`config.mk`:
```
export PLATFORM = asap7
export DESIGN_NAME = pipeline_hazard_ctrl
export DESIGN_NICKNAME = d
export VERILOG_FILES = /design/src/rtl/pipeline_hazard_ctrl.sv
export SDC_FILE = /design/constraint.sdc
export NUM_CORES = 1
export LEC_CHECK = 0
export ABC_AREA = 1
export BUFFER_PORTS_ARGS = -buffer_cell BUFx2_ASAP7_75t_R
export CORE_MARGIN = 1
export CORE_UTILIZATION = 40
export CORNER = BC
export CTS_CLUSTER_SIZE = 12
export DETAILED_ROUTE_END_ITERATION = 7
export PLACE_DENSITY = 0.64
export SYNTH_ARGS = -nofsm -noshare
export SYNTH_HDL_FRONTEND = slang
export SYNTH_SLANG_ARGS = --single-unit
```
`constraint.sdc`:
```
# times in ps, capacitances in fF
create_clock -name clk -period 210 [get_ports clk]
set_clock_uncertainty 5 [all_clocks]
set_input_delay 0 -clock clk [delete_from_list [all_inputs] [get_ports clk]]
set_output_delay 0 -clock clk [all_outputs]
set_load 2 [all_outputs]
```
`src/rtl/pipeline_hazard_ctrl.sv`:
```
// Pipeline hazard controller: load-use, branch-flush and data-memory freeze
// sequencing. Define FORWARDING_EN when the datapath has EX/MEM and MEM/WB bypasses.
module pipeline_hazard_ctrl (
    input  logic        clk,
    input  logic        rst,
    input  logic [4:0]  id_rs,
    input  logic [4:0]  id_rt,
    input  logic        id_uses_rt,
    input  logic [4:0]  ex_writeReg,
    input  logic        ex_RegWrite,
    input  logic        ex_MemRead,
    input  logic [4:0]  mem_writeReg,
    input  logic        mem_RegWrite,
    input  logic        mem_MemRead,
    input  logic        mem_MemWrite,
    input  logic        mem_branch_taken,
    input  logic        dmem_ack,
    output logic        pc_we,
    output logic        ifid_we,
    output logic        idex_we,
    output logic        exmem_we,
    output logic        ifid_flush,
    output logic        idex_flush,
    output logic        exmem_flush,
    output logic        memwb_flush,
    output logic        dmem_req,
    output logic [1:0]  state_o,
    output logic [15:0] stall_cnt
);

    typedef enum logic [1:0] {
        RUN      = 2'd0,
        LU_STALL = 2'd1,
        BR_FLUSH = 2'd2,
        MEM_WAIT = 2'd3
    } state_t;

    state_t state, state_nx;

    logic hit_ex, hit_mem, load_use, raw, mem_access, freeze;

    always_comb begin
        hit_ex  = (ex_writeReg != '0) &&
                  ((ex_writeReg == id_rs) || (id_uses_rt && (ex_writeReg == id_rt)));
        hit_mem = (mem_writeReg != '0) &&
                  ((mem_writeReg == id_rs) || (id_uses_rt && (mem_writeReg == id_rt)));
        // The ID slot holds a flushed bubble in BR_FLUSH, so its register fields are stale.
        load_use = ex_MemRead && ex_RegWrite && hit_ex && (state != BR_FLUSH);
`ifdef FORWARDING_EN
        raw = 1'b0;
`else
        raw = ((ex_RegWrite && hit_ex) || (mem_RegWrite && hit_mem)) && (state != BR_FLUSH);
`endif
        mem_access = mem_MemRead || mem_MemWrite || (state == MEM_WAIT);
        freeze     = mem_access && !dmem_ack;
    end

    always_comb begin
        pc_we       = 1'b1;
        ifid_we     = 1'b1;
        idex_we     = 1'b1;
        exmem_we    = 1'b1;
        ifid_flush  = 1'b0;
        idex_flush  = 1'b0;
        exmem_flush = 1'b0;
        memwb_flush = 1'b0;
        dmem_req    = 1'b0;
        state_nx    = RUN;
        if (rst) begin
            ifid_flush  = 1'b1;
            idex_flush  = 1'b1;
            exmem_flush = 1'b1;
            memwb_flush = 1'b1;
        end else begin
            dmem_req = mem_access;
            if (freeze) begin
                pc_we       = 1'b0;
                ifid_we     = 1'b0;
                idex_we     = 1'b0;
                exmem_we    = 1'b0;
                memwb_flush = 1'b1;
                state_nx    = MEM_WAIT;
            end else if (mem_branch_taken) begin
                ifid_flush  = 1'b1;
                idex_flush  = 1'b1;
                exmem_flush = 1'b1;
                state_nx    = BR_FLUSH;
            end else if (load_use) begin
                pc_we      = 1'b0;
                ifid_we    = 1'b0;
                idex_flush = 1'b1;
                state_nx   = LU_STALL;
            end else if (raw) begin
                pc_we      = 1'b0;
                ifid_we    = 1'b0;
                idex_flush = 1'b1;
            end
            // The acknowledge cycle always lands back in RUN, whatever else was decoded.
            if ((state == MEM_WAIT) && !freeze) begin
                state_nx = RUN;
            end
        end
    end

    always_ff @(posedge clk or posedge rst) begin
        if (rst) begin
            state <= RUN;
        end else begin
            state <= state_nx;
        end
    end

    always_ff @(posedge clk or posedge rst) begin
        if (rst) begin
            stall_cnt <= '0;
        end else if (!pc_we && (stall_cnt != '1)) begin
            stall_cnt <= stall_cnt + 16'd1;
        end
    end

    assign state_o = state;

endmodule
```
---- Word level (Yosys, flattened, before mapping) ----
Cells that the tools add are included.
operators by class
  add/subtract/negate cells ............... 1
  $mul .................................... 0
  divide/modulo/power cells ............... 0
  $lt $le $gt $ge ......................... 0
  eq/ne operators ......................... 7
  shifts and indexed selects .............. 0
  multiplexer cells ....................... 23
  bitwise operators ....................... 0
  reductions and logical operators ........ 23
operators by type and width
  kind                                                             number
  5-bit == test                                                    4
  1-bit two-way mux                                                19
  16-bit by 1-bit adder with 16-bit output, second input constant  1
  16-bit inequality test, second input constant                    1
  1-bit logical AND                                                13
  5-bit nonzero test                                               2
  2-bit two-way mux                                                4
  1-bit logical OR                                                 5
  1-bit logical NOT                                                3
  2-bit == test, second input constant                             1
  2-bit inequality test, second input constant                     1
word-level totals
  bits in registers ....................... 18
  latch bits .............................. 0
  RAM bits ................................ 0
  memory bits (read-only) ................. 0
  logic and storage cells ................. 56
  memories kept ........................... 0

---- Depth between registers and ports, before layout ----
Gate-level depths: netlist (run 1).
  depth in word-level cells ............... 14
  depth in mapped cells ................... 13
  gate-level depth less buffers ........... 11

---- Worst setup path after synthesis (run 1) ----
OpenSTA, ideal clock, no wires.
  path kind ............................... register to register
  start ................................... register stall_cnt[0]
  end ..................................... register stall_cnt[13]
  library setup time ...................... 15.0 ps
  data arrival time ....................... 210.9 ps
  data required time ...................... 190.0 ps
  path slack .............................. -20.9 ps
  cell stages (with the launch flop) ...... 10
  buffers on the path ..................... 1
  cells stage by stage .................... DFFASRHQNx1 > NOR2x2 > NAND3x2 > NOR3x2 > NAND3x2 > NOR3x2 > NAND3x2 > BUFx4f > NAND3x1 > NAND2x2
between the ends
  longest elaborated chain between the ends .. 2
RTL lines
  item                                                                              RTL line  RTL
  start: declaration                                                                28        output logic [15:0] stall_cnt
  start signal: assignment                                                          117       stall_cnt <= stall_cnt + 16'd1;
  branches (longest 2 deep; another with 16-bit by 1-bit adder with 16-bit output)  n/a
Parallel ways; which one is timed is not known.
A chain may end at the register's enable or synchronous reset.

---- Final worst setup path (run 1) ----
  start ................................... register stall_cnt[1]
  end ..................................... register stall_cnt[10]
The elaborated chain is that of the path after synthesis.

==> flow_summary.json, run 1 <==
{
  "status": "finished, violations left",
  "violations": "negative setup slack",
  "yosysSeqAreaShare": 0.233,
  "period_share": 1.01,
  "yosys-top-cells-count": "INVx1 (29), OAI21x1 (22), NAND3x1 (21)",
  "maxCapViolations": 0,
  "setup_viol": 4,
  "hold-path-cell-count": 5,
  "drt_iter0_drc": 12,
  "fin_cells": 393,
  "grt_max_degree": 20,
  "ys_types": 29,
  "yosys_warnings": 1,
  "drt_pass1_iterations": 2,
  "worst_slack_ps": -1.06,
  "cts_tree": "done",
  "synth_seq_cells": 18,
  "irDropWorstVdd_v": 0.00288,
  "min_to": "state_o[0]",
  "r2r-end": "stall_cnt[10]",
  "drv_slew": 0,
  "io_buffer_count": 56,
  "r2r_cells": 9,
  "critPathRequiredTime_ps": 227,
  "antennaDiodeCount": 0,
  "synth.most_common_cell": "INVx1",
  "wl_per_cell_microns": 1.42,
  "finalNetCount": 362,
  "numCtsBuffers": 3,
  "viasPerCell": 5.49,
  "grt_pass1_vias": 2107,
  "hold_path_startpoint": "dmem_ack",
  "cp-start-kind": "flip-flop",
  "rsz0062_at_grt": "yes",
  "hp-class": "input pin to flip-flop",
  "cts_root_buf": "BUFx2",
  "clkTransAtPathRegs_ps": 25,
  "cpPeakStageDelay_ps": 52,
  "num_vias": 2157,
  "fmax_ghz": 4.74,
  "cp_max_fo": 6,
  "cts_max_level": 1,
  "hold_violations": 0,
  "syn-mean-instance-area_sq_um": 0.136,
  "yosysTopAreaCellShare": 0.233,
  "cp_num_buf_inv": 1,
  "holdWs_ps": 3.95,
  "p_leak_uw": 0.0250,
  "synth_top_flop_cell": "DFFASRHQNx1",
  "crit_chain": "NOR2x2 > NAND3x2 > NOR3x2 > NAND3x2 > NOR3x2 > NAND3x2 > BUFx6f > NAND3x1 > NAND2x2",
  "wl_microns": 560,
  "synthTopCellsByArea": "DFFASRHQNx1 (23%), NAND3x1 (11%), XOR2x2 (10%)",
  "r2r_slack_ps": -1,
  "clk_latency_ps": 34,
  "r2r-start": "stall_cnt[1]",
  "drc": 0,
  "drive_gt1_frac": 0.498,
  "cpMaxStageDelayCell": "DFFASRHQNx1",
  "worstMarginPinSlew_ps": 48.3,
  "crit_arrival_ps": 228,
  "post-route-util": 0.557,
  "rows": 31,
  "clock_path_buffers": 2,
  "initial_core_util": 0.411,
  "timing.critical_path.to_type": "flip-flop",
  "io_pins": 57,
  "cpLargestDelayFamily": "simple AND/OR/NAND/NOR gates",
  "antenna_left": 0,
  "grt_pass1_wl_microns": 915,
  "async_flop_share": 1.00,
  "hpwl_microns": 457,
  "cp.depth": 9,
  "die_w_microns": 10.6,
  "gp_congestion": 0.539,
  "grtUsageTotal": 0.0627,
  "yosys.area.top_type": "DFFASRHQNx1",
  "dp_cells": 368,
  "cpMostUsedCell": "NAND3x2",
  "area_growth_syn_to_layout_pct": 35.6,
  "maxSlewHeadroom": 0.849,
  "grt_overflow": 0,
  "coreArea_sq_um": 71.4,
  "dieArea_sq_um": 112,
  "period_minus_slack_ps": 211,
  "die_y_microns": 10.6,
  "cts.sinks": 18,
  "syn_inst": 215,
  "crit_type": "flip-flop to flip-flop",
  "fillers": 404,
  "netlist_area_sq_um": 29.3,
  "p_per_area_mw_per_mm2": 8280
}
## worst max path at each step
stage | from | endpoint | slack [ps]
finish | stall_cnt[1] | stall_cnt[10] | -1
global route | stall_cnt[2] | stall_cnt[10] | -10
CTS | stall_cnt[1] | stall_cnt[3] | 0.04
detailed placement | stall_cnt[1] | stall_cnt[10] | -1
global placement | stall_cnt[1] | stall_cnt[10] | 3
floorplan | stall_cnt[0] | stall_cnt[3] | -16
## kinds of logic (layout without fill, tap and decap cells)
kind of cell	count (synthesis)	in the layout	share of synthesized area
AND/OR/NAND/NOR	89	89	0.390
buffers and inverters	46	145	0.0979
AO/OA/AOI/OAI	35	35	0.136
XOR/XNOR	26	26	0.142
flip-flops	18	18	0.233
other	1	18	0.00149
## final cells by class
type,instances,area (sq um),share of cell area
clock buffers,4,0.394,0.00989
inverters,38,1.84,0.0462
multi-input cells,150,19.7,0.495
flip-flops and latches,18,6.82,0.171
well taps,62,1.81,0.0454
tie cells,18,0.787,0.0198
repair buffers,103,8.43,0.212
## metal layers
metal / wire, microns / up-vias / global-route usage
M7: 0 / - / 0
M6: 0 / 0 / 0
M5: 18 / 0 / 0.0209
M4: 47 / 20 / 0.0215
M3: 267 / 94 / 0.126
M2: 227 / 1160 / 0.137
M1: - / 883 / -
## where the power goes
part           switching, uW  leakage (uW)  internal (uW)
logic                   80.0        0.0228           75.8
registers               5.10       0.00186           84.6
clock network           43.3      0.000283           40.8
## layout by cell type, fill, tap and decap left out, drive strengths merged
cell type	count
AND2	3
AND3	3
AND4	1
AO21	4
AOI21	8
BUF	107
DFFASRHQN	18
INV	38
NAND2	29
NAND3	24
NOR2	21
NOR3	5
OAI21	22
OAI22	1
OR4	3
TIEHI	18
XNOR2	7
XOR2	19
## tightest hold or removal path, delay by kind of cell
family,cells,cell delay [ps]
buffers and inverters,3,35
AO/OA/AOI/OAI,2,23
## what timing repair did
item,4_1_cts,5_1_grt
hold buffers,11,0
endpoints found under the hold margin,20,0
endpoints found under the setup margin,3,17
setup buffers,0,9
pin swaps,1,7
gates cloned,0,1
resized for setup,3,2
## registers in the layout, summed over array words and instances, names as in the netlist
| register | flops |
|---|---|
| stall_cnt | 16 |
| state_o | 2 |
## per-stage QoR
| step | setup slack (ps) | setup TNS [ps] | instance area (sq um) | power (uW) |
|---|---|---|---|---|
| after floorplan | -16.3 | -171 | 30.1 | 193 |
| after global placement | 2.76 | 0 | 37.5 | 236 |
| after detailed placement | -1.23 | -1.23 | 37.5 | 237 |
| after CTS | 0.0425 | 0 | 38.8 | 326 |
| after global routing | -9.90 | -120 | 39.8 | 343 |
| final | -1.06 | -2.49 | 39.8 | 329 |
No activity file was read; power rests on OpenSTA's default activity.
==> inputs of run 2 (changes only) <==
Settings changed: PLACE_DENSITY 0.64 to unset, PLACE_DENSITY_LB_ADDON set to 0.3.
==> flow_summary.json, run 2 (synthesis results as in run 1) <==
{
  "irDropWorstVdd_v": 0.00194,
  "antenna_left": 0,
  "intPower_uw": 198,
  "layout_commonest_cell": "BUFx2",
  "viasPerCell": 5.39,
  "combPwrFrac": 0.467,
  "r2r_cells": 9,
  "post-route-util": 0.550,
  "period_minus_slack_ps": 211,
  "drv_slew": 0,
  "r2r-end": "stall_cnt[10]",
  "setup_viol": 3,
  "io_buffer_count": 56,
  "layout_common_cells": "BUFx2 (70), INVx1 (29), OAI21x1 (22)",
  "clk_latency_ps": 34,
  "switching_share": 0.390,
  "period_share": 1.00,
  "crit_type": "flip-flop to flip-flop",
  "cp-start-kind": "flip-flop",
  "place_ws_ps": -1.55,
  "p_leak_uw": 0.0247,
  "hpwl_microns": 455,
  "crit_arrival_ps": 227,
  "fillers": 406,
  "seqPwrFrac": 0.276,
  "maxSlewHeadroom": 0.841,
  "cts.sinks": 18,
  "p_switching_uw": 126,
  "worstMarginPinSlew_ps": 51.0,
  "p_total_uw": 324,
  "hold-path-cell-count": 5,
  "io_pins": 57,
  "grt_max_degree": 20,
  "drive_gt1_frac": 0.485,
  "fin_cells": 386,
  "largest_register_ff_count": 16,
  "rsz0062_at_grt": "yes",
  "grt_pass1_wl_microns": 927,
  "wl_per_cell_microns": 1.43,
  "drt_pass1_iterations": 2,
  "r2r_slack_ps": -0.7,
  "wl_microns": 552,
  "hold_path_startpoint": "dmem_ack",
  "worst_slack_ps": -0.738,
  "clkTransAtPathRegs_ps": 24,
  "cts_root_buf": "BUFx2",
  "grtUsageTotal": 0.0638,
  "clkPwrFrac": 0.257,
  "top_register": "stall_cnt",
  "initial_core_util": 0.411,
  "num_vias": 2082,
  "drt_iter0_drc": 48,
  "setup-tns-final_ps": -1.69,
  "grt_overflow": 0,
  "antennaDiodeCount": 0,
  "r2r-start": "stall_cnt[2]",
  "coreArea_sq_um": 71.4,
  "hold_violations": 0,
  "dp_cells": 366,
  "timing.critical_path.to_type": "flip-flop",
  "maxCapViolations": 0,
  "seq_area_sq_um": 6.82,
  "finalNetCount": 355,
  "drc": 0,
  "gp_congestion": 0.542,
  "dieArea_sq_um": 112,
  "hp-class": "input pin to flip-flop",
  "status": "finished, violations left",
  "cts_max_level": 1,
  "die_y_microns": 10.6,
  "violations": "negative setup slack",
  "rows": 31,
  "cp_max_fo": 6,
  "area_growth_syn_to_layout_pct": 34.0,
  "numCtsBuffers": 3,
  "cts_tree": "done",
  "clock_path_buffers": 2,
  "multi_input_area_sq_um": 19.7,
  "p_per_area_mw_per_mm2": 8250,
  "critPathRequiredTime_ps": 226,
  "grt_pass1_vias": 2141,
  "min_to": "state_o[1]",
  "die_w_microns": 10.6,
  "fmax_ghz": 4.75
}
-- run 2: cell count changes in the layout (fill, tap and decap cells not counted) --
cell	delta
NOR2x2	-1
NOR2x1	+1
BUFx3	-9
BUFx6f	+3
BUFx2	-1
-- run 2: worst max path at each step --
stage                       startpoint            end  depth (start not counted)  slack (ps)
after CTS                 stall_cnt[2]  stall_cnt[10]                          9       -0.07
after floorplan           stall_cnt[0]   stall_cnt[3]                         10         -16
after detailed placement  stall_cnt[1]  stall_cnt[10]                          9          -2
after global routing      stall_cnt[2]  stall_cnt[10]                          9         -10
final                     stall_cnt[2]  stall_cnt[10]                          9        -0.7
after global placement    stall_cnt[1]  stall_cnt[10]                          9           3
-- run 2: critical path, cell delays in order, from the launching register on --
cell         delay (ps)
DFFASRHQNx1          48
NOR2x1               19
NAND3x2              20
NOR3x2               14
NAND3x2              16
NOR3x2               17
NAND3x2              17
BUFx6f               19
NAND3x1              11
NAND2x2               8
-- run 2: area by class of cell --
cell class / instances / area share
inverter: 38 / 0.0467
tap: 62 / 0.0460
clock buffer: 4 / 0.0100
multi-input combinational: 150 / 0.500
sequential: 18 / 0.174
tie: 18 / 0.0200
timing repair buffer: 96 / 0.204
-- run 2: metal layers --
metal  part of all wire  routed length (microns)  vias to the layer above  GRT usage
M7                    0                        0                        -          0
M6                    0                        0                        0          0
M5                0.034                       19                        0     0.0205
M4                0.076                       42                       21     0.0230
M3                 0.48                      267                       82      0.128
M2                 0.40                      222                     1111      0.139
M1                    -                        -                      868          -
-- run 2: timing repair --
action                                  in CTS  in global routing
hold endpoints to repair                    20                  0
cloned                                       0                  1
endpoints found under the setup margin       3                 15
hold buffers                                11                  0
gates resized for setup                      2                  3
setup buffers                                4                  0
-- run 2: stage by stage --
stage / hold WS (ps) / instance area (sq um)
CTS: 2.39 / 39.2
global route: 3.09 / 39.3
floorplan: -4.04 / 30.1
finish: 3.58 / 39.3
global placement: 12.8 / 37.4
detailed placement: 12.8 / 37.4
-- run 2: power by group through the flow --
stage          Combinational [uW]  Clock (uW)  Sequential (uW)
2_1_floorplan                98.9           0             94.4
3_3_place_gp                  142           0             92.3
3_5_place_dp                  143           0             92.4
4_1_cts                       153        85.4             89.7
5_1_grt                       159        88.9             90.1
6_report                      151        83.3             89.6
==> inputs of run 3 (changes only) <==
Settings changed: CTS_CLUSTER_SIZE 12 to unset, RECOVER_POWER set to 100, REMOVE_ABC_BUFFERS set to 1.
==> flow_summary.json, run 3 (synthesis results as in run 1) <==
{
  "grt_overflow": 0,
  "numCtsBuffers": 3,
  "cpPeakStageDelay_ps": 48,
  "setup_viol": 2,
  "top_register": "stall_cnt",
  "drive_gt1_frac": 0.478,
  "p_per_area_mw_per_mm2": 8390,
  "maxCapViolations": 0,
  "die_w_microns": 10.6,
  "drv_slew": 0,
  "num_vias": 2142,
  "coreArea_sq_um": 71.4,
  "worst_slack_ps": -1.54,
  "maxSlewHeadroom": 0.791,
  "holdWs_ps": 4.06,
  "cp-start-kind": "flip-flop",
  "p_leak_uw": 0.0240,
  "status": "finished, violations left",
  "crit_chain": "NOR2x1 > BUFx3 > NAND2x1 > NOR3x1 > NAND3x1 > NOR3x1 > XOR2x2 > NAND3x1 > NAND2x2",
  "timing.critical_path.to_type": "flip-flop",
  "fin_cells": 386,
  "dp_cells": 364,
  "area_growth_syn_to_layout_pct": 33.0,
  "clkTransAtPathRegs_ps": 25,
  "cts_max_level": 1,
  "rsz0062_at_grt": "yes",
  "grt_pass1_vias": 2122,
  "layout_commonest_cell": "BUFx2",
  "clk_latency_ps": 34,
  "crit_arrival_ps": 228,
  "initial_core_util": 0.411,
  "layout_common_cells": "BUFx2 (74), INVx1 (30), OAI21x1 (22)",
  "worstMarginPinSlew_ps": 66.8,
  "critPathRequiredTime_ps": 227,
  "fillers": 392,
  "antennaDiodeCount": 0,
  "cts.sinks": 18,
  "dieArea_sq_um": 112,
  "rows": 31,
  "placed_area_sq_um": 37.1,
  "grt_max_degree": 20,
  "drc": 0,
  "viasPerCell": 5.55,
  "gp_congestion": 0.545,
  "finalNetCount": 355,
  "p_total_uw": 327,
  "clock_path_buffers": 2,
  "postLayoutCellArea_sq_um": 39.0,
  "crit_type": "flip-flop to flip-flop",
  "grt_pass1_wl_microns": 954,
  "irDropWorstVdd_v": 0.00272,
  "cts_tree": "done",
  "io_buffer_count": 56,
  "die_y_microns": 10.6,
  "grtUsageTotal": 0.0662,
  "drt_iter0_drc": 37,
  "place_ws_ps": 3.03,
  "hold_violations": 0,
  "violations": "negative setup slack",
  "cp_max_fo": 2,
  "fmax_ghz": 4.73,
  "antenna_left": 0,
  "wl_per_cell_microns": 1.48,
  "wl_microns": 572,
  "io_pins": 57,
  "period_minus_slack_ps": 212,
  "period_share": 1.01,
  "hp-class": "input pin to flip-flop",
  "largest_register_ff_count": 16,
  "cpMaxStageDelayCell": "DFFASRHQNx1",
  "drt_pass1_iterations": 2,
  "cts_root_buf": "BUFx2",
  "hpwl_microns": 469
}
==> run 3: layer usage <==
metal,global-route usage,share of wire,wire length [microns]
M3,0.131,0.49,279
M2,0.142,0.37,212
M4,0.0336,0.11,64
M6,0,0,0
M5,0.0163,0.026,15
M7,0,0,0
==> run 3: through the flow <==
step	util	TNS [ps]
2_1_floorplan	-	-278
3_3_place_gp	0.519	0
3_5_place_dp	0.519	0
4_1_cts	0.536	-1.23
5_1_grt	0.546	-97.8
6_report	0.546	-1.58
==> run 3: where the power goes <==
group          internal [uW]  switching [uW]
registers               84.6            5.19
logic                   73.7            79.3
clock network           40.8            43.6
total                    199             128
==> run 3: worst paths after layout <==
| path | start | end | slack (ps) | cells after the start |
|---|---|---|---|---|
| min | ex_MemRead | state_o[0] | 4 | 6 |
| min reg2reg | stall_cnt[15] | stall_cnt[15] | 42 | 1 |
| max | stall_cnt[3] | stall_cnt[10] | -2 | 9 |
| min in group asynchronous | rst | state_o[1] | 14 | 5 |
| max in group asynchronous | rst | stall_cnt[13] | 165 | 5 |
| max reg2reg | stall_cnt[3] | stall_cnt[10] | -2 | 9 |
==> run 3: final cells by class <==
cell class                      count  area, sq um  area share
Inverter                           38         1.82      0.0467
Timing Repair Buffer               96         7.77       0.199
Sequential cell                    18         6.82       0.175
Multi-Input combinational cell    150         19.6       0.502
Tie cell                           18        0.787      0.0202
Clock buffer                        4        0.394      0.0101
Tap cell                           62         1.81      0.0464
==> run 3: what timing repair did <==
| action | in CTS | in global routing |
|---|---|---|
| cloned | 0 | 0 |
| hold endpoints to repair | 20 | 0 |
| resized for setup | 0 | 1 |
| hold buffers | 11 | 0 |
| setup endpoints to repair | 3 | 17 |
| pin swaps | 0 | 1 |
| setup buffers | 0 | 7 |
==> run 3: worst max-delay path: cells and delay by family, from the launching register on <==
family        cells  cell delay [ps]
buf+inv           1               17
simple gates      7               99
flops             1               48
xor+xnor          1               28
